$ cat config.mk
export PLATFORM = asap7
export DESIGN_NAME = neurotransmitter_level_integrator
export DESIGN_NICKNAME = d
export VERILOG_FILES = /design/src/rtl/nt_pkg.sv /design/src/rtl/nt_level_quantizer.sv /design/src/rtl/neurotransmitter_level_integrator.sv
export SDC_FILE = /design/constraint.sdc
export NUM_CORES = 1
export LEC_CHECK = 0
export BUFFER_PORTS_ARGS = -buffer_cell BUFx2_ASAP7_75t_R
export CAP_MARGIN = 40
export CORE_MARGIN = 1.5
export CORE_UTILIZATION = 36
export CORNER = BC
export DETAILED_ROUTE_END_ITERATION = 6
export HOLD_SLACK_MARGIN = 6.0
export PLACE_DENSITY_LB_ADDON = 0.05
export SETUP_SLACK_MARGIN = 20.0
export SYNTH_ARGS = -nofsm -noshare
export SYNTH_HDL_FRONTEND = slang
export SYNTH_HIERARCHICAL = 1
export SYNTH_MINIMUM_KEEP_SIZE = 0
export SYNTH_SLANG_ARGS = --single-unit
$ cat constraint.sdc
# times in ps, capacitances in fF
create_clock -name clk -period 344 [get_ports clk]
set_input_delay 0 -clock clk [delete_from_list [all_inputs] [get_ports clk]]
set_output_delay 0 -clock clk [all_outputs]
set_load 0.5 [all_outputs]
$ cat src/rtl/nt_pkg.sv
// Shared definitions for the per-transmitter level integrators and the
// 10-bit neurotransmitter_level bus they feed.
package nt_pkg;

    localparam int NT_LEVEL_W = 2;
    localparam int NT_BUS_W   = 10;

    typedef enum logic [NT_LEVEL_W-1:0] {
        LOW     = 2'd0,
        NORMAL  = 2'd1,
        HIGH    = 2'd2,
        EXTREME = 2'd3
    } nt_level_e;

    // LSB position of each transmitter's 2-bit slice in the bus
    localparam int NT_CORT_LSB = 0;
    localparam int NT_DOP_LSB  = 2;
    localparam int NT_GABA_LSB = 4;
    localparam int NT_NE_LSB   = 6;
    localparam int NT_SER_LSB  = 8;

endpackage

$ cat src/rtl/nt_level_quantizer.sv
// Hysteresis quantiser: maps the registered integrator value onto a 2-bit
// level, moving at most one level per enabled clock.
module nt_level_quantizer
    import nt_pkg::*;
#(
    parameter int WIDTH       = 8,
    parameter int HYST        = 4,
    parameter int RESET_LEVEL = 1
) (
    input  logic                  clk,
    input  logic                  rst_n,
    input  logic                  ena,
    input  logic [WIDTH-1:0]      value,
    output logic [NT_LEVEL_W-1:0] level,
    output logic                  changed
);

    localparam int Q = 1 << (WIDTH - 2);

    logic [NT_LEVEL_W-1:0] level_q, level_d;
    logic                  changed_q, changed_d;
    logic [WIDTH+1:0]      val_ext, up_thr, dn_thr;

    always_comb begin
        level_d   = level_q;
        changed_d = 1'b0;
        val_ext   = (WIDTH+2)'(value);
        up_thr    = (WIDTH+2)'((int'(level_q) + 1) * Q + HYST);
        dn_thr    = (WIDTH+2)'(int'(level_q) * Q);
        if (ena) begin
            if (level_q != EXTREME && val_ext >= up_thr) begin
                level_d   = level_q + 1'b1;
                changed_d = 1'b1;
            end else if (level_q != LOW && (val_ext + (WIDTH+2)'(HYST)) < dn_thr) begin
                level_d   = level_q - 1'b1;
                changed_d = 1'b1;
            end
        end
    end

    always_ff @(posedge clk or negedge rst_n) begin
        if (!rst_n) begin
            level_q   <= NT_LEVEL_W'(RESET_LEVEL);
            changed_q <= 1'b0;
        end else begin
            level_q   <= level_d;
            changed_q <= changed_d;
        end
    end

    assign level   = level_q;
    assign changed = changed_q;

endmodule

$ cat src/rtl/neurotransmitter_level_integrator.sv
// Saturating, leaky integrator of regulator inc/dec requests, updated on a
// prescaled tick, with a hysteresis-quantised 2-bit level output.
module neurotransmitter_level_integrator
    import nt_pkg::*;
#(
    parameter int WIDTH      = 8,
    parameter int PRESCALE   = 16,
    parameter int STEP_SLOW  = 1,
    parameter int STEP_FAST  = 8,
    parameter int BASELINE   = 64,
    parameter int IDLE_TICKS = 8,
    parameter int HYST       = 4
) (
    input  logic                  clk,
    input  logic                  rst_n,
    input  logic                  ena,
    input  logic                  inc,
    input  logic                  dec,
    input  logic                  fast,
    output logic [NT_LEVEL_W-1:0] level,
    output logic [WIDTH-1:0]      value,
    output logic                  sat_hi,
    output logic                  sat_lo,
    output logic                  changed
);

    localparam int CNT_W  = (PRESCALE > 1) ? $clog2(PRESCALE) : 1;
    localparam int IDLE_W = $clog2(IDLE_TICKS + 1);
    localparam logic [WIDTH:0]   MAX_V  = {1'b0, {WIDTH{1'b1}}};
    localparam logic [WIDTH-1:0] BASE_V = WIDTH'(BASELINE);

    logic [CNT_W-1:0]  cnt_q, cnt_d;
    logic [IDLE_W-1:0] idle_q, idle_d;
    logic [WIDTH-1:0]  value_q, value_d;
    logic [WIDTH:0]    val_ext, step_ext, sum, diff;
    logic              tick;

    always_comb begin
        cnt_d    = cnt_q;
        idle_d   = idle_q;
        value_d  = value_q;
        tick     = ena && (cnt_q == CNT_W'(PRESCALE - 1));
        val_ext  = {1'b0, value_q};
        step_ext = fast ? (WIDTH+1)'(STEP_FAST) : (WIDTH+1)'(STEP_SLOW);
        sum      = val_ext + step_ext;
        diff     = val_ext - step_ext;

        if (ena) begin
            cnt_d = tick ? '0 : cnt_q + 1'b1;
        end

        if (tick) begin
            if (inc && !dec) begin
                value_d = (sum > MAX_V) ? MAX_V[WIDTH-1:0] : sum[WIDTH-1:0];
                idle_d  = '0;
            end else if (dec && !inc) begin
                value_d = (val_ext < step_ext) ? '0 : diff[WIDTH-1:0];
                idle_d  = '0;
            end else if (inc && dec) begin
                idle_d = '0;
            end else if (idle_q == IDLE_W'(IDLE_TICKS - 1)) begin
                // idle run complete: one LSB toward baseline, fast ignored
                idle_d = '0;
                if (value_q > BASE_V) begin
                    value_d = value_q - 1'b1;
                end else if (value_q < BASE_V) begin
                    value_d = value_q + 1'b1;
                end
            end else begin
                idle_d = idle_q + 1'b1;
            end
        end
    end

    always_ff @(posedge clk or negedge rst_n) begin
        if (!rst_n) begin
            cnt_q   <= '0;
            idle_q  <= '0;
            value_q <= BASE_V;
        end else begin
            cnt_q   <= cnt_d;
            idle_q  <= idle_d;
            value_q <= value_d;
        end
    end

    nt_level_quantizer #(
        .WIDTH       (WIDTH),
        .HYST        (HYST),
        .RESET_LEVEL (BASELINE >> (WIDTH - 2))
    ) u_quantizer (
        .clk     (clk),
        .rst_n   (rst_n),
        .ena     (ena),
        .value   (value_q),
        .level   (level),
        .changed (changed)
    );

    assign value  = value_q;
    assign sat_hi = (value_q == '1);
    assign sat_lo = (value_q == '0);

endmodule

==> metrics.yaml <==
finalCritPeriodShare: 0.807
place.port_buffers: 18
worst-endpoint-required_ps: 370
ctsLongestPathBuffers: 2
worstHoldStart: "fast"
critPathSlowestCell: "DFFASRHQNx1"
ioPinCount: 19
design_area_um2: 32.4
fmaxAchievable_ghz: 3.60
worst-setup-path-type: "reg -> reg"
synthDistinctLibCells: 45
slowest_delay_ps: 65
h-tree-depth: 1
outcome: "complete, no violations"
depth_of_the_worst_hold_timing_path: 5
synthArstFlopShare: 1.00
worst_skew_pair.late_latency_ps: 36
placed_area_um2: 31.2
syn_area_um2: 28.1
worst_hold_path_type: "in -> reg"
synth_sequential_area_ratio: 0.256
die_area_um2: 140
via_count_of_the_first_global_routing_pass: 1966
clock-sinks: 19
layout.nets: 275
slew_headroom: 0.784
number_of_rows_in_the_core_area: 32
n_antenna_cell: 0
areaGrowthSynthToFinish_pct: 15.0
grt_remaining_overflow: 0
ff_to_ff_path_depth: 8
hold_end: "value[1]"
ys_ff_latch: 19
worst_setup_hold_path_clk_slew_ps: 28
cp.arrival_ps: 303
finalSetupViolCount: 0
power_density_nw_per_um2: 25800
skew_ps: 3.48
gpl.final_weighted_congestion: 0.550
initial_utilization: 0.370
synth.yosys.warnings: 33
setup_tns_ps: 0
cts_made_buffers: 3
critPathMaxFanout: 8
rsz_0062_raised_after_global_routing: "false"
min_period_ps: 278
reg2reg_setup_slack_ps: 66
peakVddDrop_mv: 3.35
static-leakage-power_nw: 17.6
cell_by_cell_listing_of_the_critical_path: "AND4x2, AOI21x1, FAx1, OA21x2, AO32x1, XNOR2x1, AND2x2, OA211x2"
timing_worst_slew_pin_value_ps: 69.1
routed_wire_length_per_instance_um: 1.86
tritoncts: "done"
total_via_count_after_detailed_routing: 2241
detailedRoute.firstIterationViolations: 70
regToRegEndpoint: "value[6]"
antenna_left: 0
routed_via_count_divided_by_cell_count: 6.77
post_cts_setup_buffer_count: 0
fp.coreArea_um2: 76.0
syn_area_per_cell_um2: 0.126
setup.worst_path.end_class: "flop"
post_layout_nonfiller_instances: 331
ys.flop_type: "DFFASRHQNx1"
drt_drc_violations_left: 0
timing.rr.start: "value[4]"
finalHoldViolations: 0
die_h_um: 11.8
maxCapViolCount: 0
grt_start_max_net_pins: 20
first_pass_grt_wire_length_um: 977
route.final.wire_length_um: 616
numPlacedInstances: 315
die_x_um: 11.8
synth_cells: 223
report.final.slew_viol_count: 0
final_layout_size_suffix_gt1_frac: 0.412
worstSetupStartpointType: "flop"
clk_root_buffer_cell: "BUFx2"
drt_pre_antenna_iters: 3
global_route.usage.total: 0.0539
hpwl_um: 470
[placed cells by master (no fill, tap or decap), types with 7 or more instances in the layout]
master and n:
NAND2x1 10, INVx1 22, BUFx2 33, OR4x1 8, OR3x1 10, BUFx3 8, AND2x2 16, TIEHIx1 19
AND3x1 7, DFFASRHQNx1 19, AO21x1 21, OAI21x1 7, OA21x2 20
[Yosys cell counts, types with 3 or more instances]
cell / n / area [um^2]
AND2x2: 16 / 1.40
AND3x1: 7 / 0.612
AND4x1: 3 / 0.306
AO21x1: 21 / 1.84
AO32x1: 3 / 0.350
AOI21x1: 6 / 0.700
AOI22x1: 4 / 0.583
BUFx2: 5 / 0.365
BUFx3: 4 / 0.350
BUFx6f: 4 / 0.583
DFFASRHQNx1: 19 / 7.20
INVx1: 22 / 0.962
NAND2x1: 10 / 0.875
OA211x2: 5 / 0.583
OA21x2: 20 / 2.04
OA22x2: 3 / 0.437
OAI21x1: 7 / 0.816
OR2x2: 6 / 0.525
OR3x1: 10 / 0.875
OR4x1: 8 / 0.816
XNOR2x1: 5 / 0.875
XNOR2x2: 6 / 0.962
[area by class of cell]
cell class              count  area, um^2
multi-input cells         164        18.2
inverters                  23        1.02
clock buffers               3       0.219
clock inverters             1      0.0875
flip-flops and latches     19        7.20
tie cells                  19       0.831
fillers                   433        43.7
repair buffers             38        2.89
well taps                  64        1.87
[flip-flops by register name, summed over array words and instances, names as in the netlist]
name,cells
value,8
cnt_q,4
idle_q,4
u_quantizer/level,2
u_quantizer/changed,1
[worst max-delay path, delay by kind of cell, from the launching register on]
family                     cells  cell delay (ps)
and+or+nand+nor                2               56
xor gates and xnor gates       1               17
adders and majority gates      1               40
DFF                            1               65
AOI/OAI and AO/OA              4               88
[what timing repair did]
action,4_1_cts,5_1_grt
hold endpoints to repair,33,0
resized for setup,0,0
hold buffers,12,0
[report_power, final]
part	internal (mW)	switching (mW)	leakage [nW]
combinational	0.312	0.285	15.2
clock	0.0139	0.0304	0.196
sequential	0.144	0.0511	2.25
total	0.470	0.366	17.6
[layer usage]
metal | wire length, um | global-route usage
M4 | 42 | 0.0133
M7 | 0 | 0
M2 | 267 | 0.133
M6 | 0 | 0
M3 | 293 | 0.105
M5 | 11 | 0.0107
[cells by family after synthesis]
kind of cell | synth area share
buf+inv | 0.0927
flops | 0.256
other cells | 0.00311
compound gates | 0.325
xor+xnor | 0.0767
simple gates | 0.234
fa+ha+maj | 0.0119
[worst max-delay path by stage]
| stage | from | to | slack (ps) |
|---|---|---|---|
| floorplan | value[4] | value[2] | 90 |
| global placement | value[4] | value[6] | 74 |
| detailed placement | value[4] | value[6] | 71 |
| CTS | value[4] | value[6] | 67 |
| global route | value[4] | value[6] | 59 |
| finish | value[4] | value[6] | 66 |
[through the flow]
step / util / hold WS, ps / setup slack (ps) / power [mW]
after floorplan: - / -25.8 / 90.1 / 0.730
after global placement: 0.410 / 11.1 / 74.5 / 0.792
after detailed placement: 0.410 / 11.3 / 70.5 / 0.790
after CTS: 0.425 / 8.20 / 67.4 / 0.839
after global routing: 0.425 / 9.38 / 58.9 / 0.870
final: 0.425 / 9.48 / 66.4 / 0.836
(Power assumes the default switching activity.)
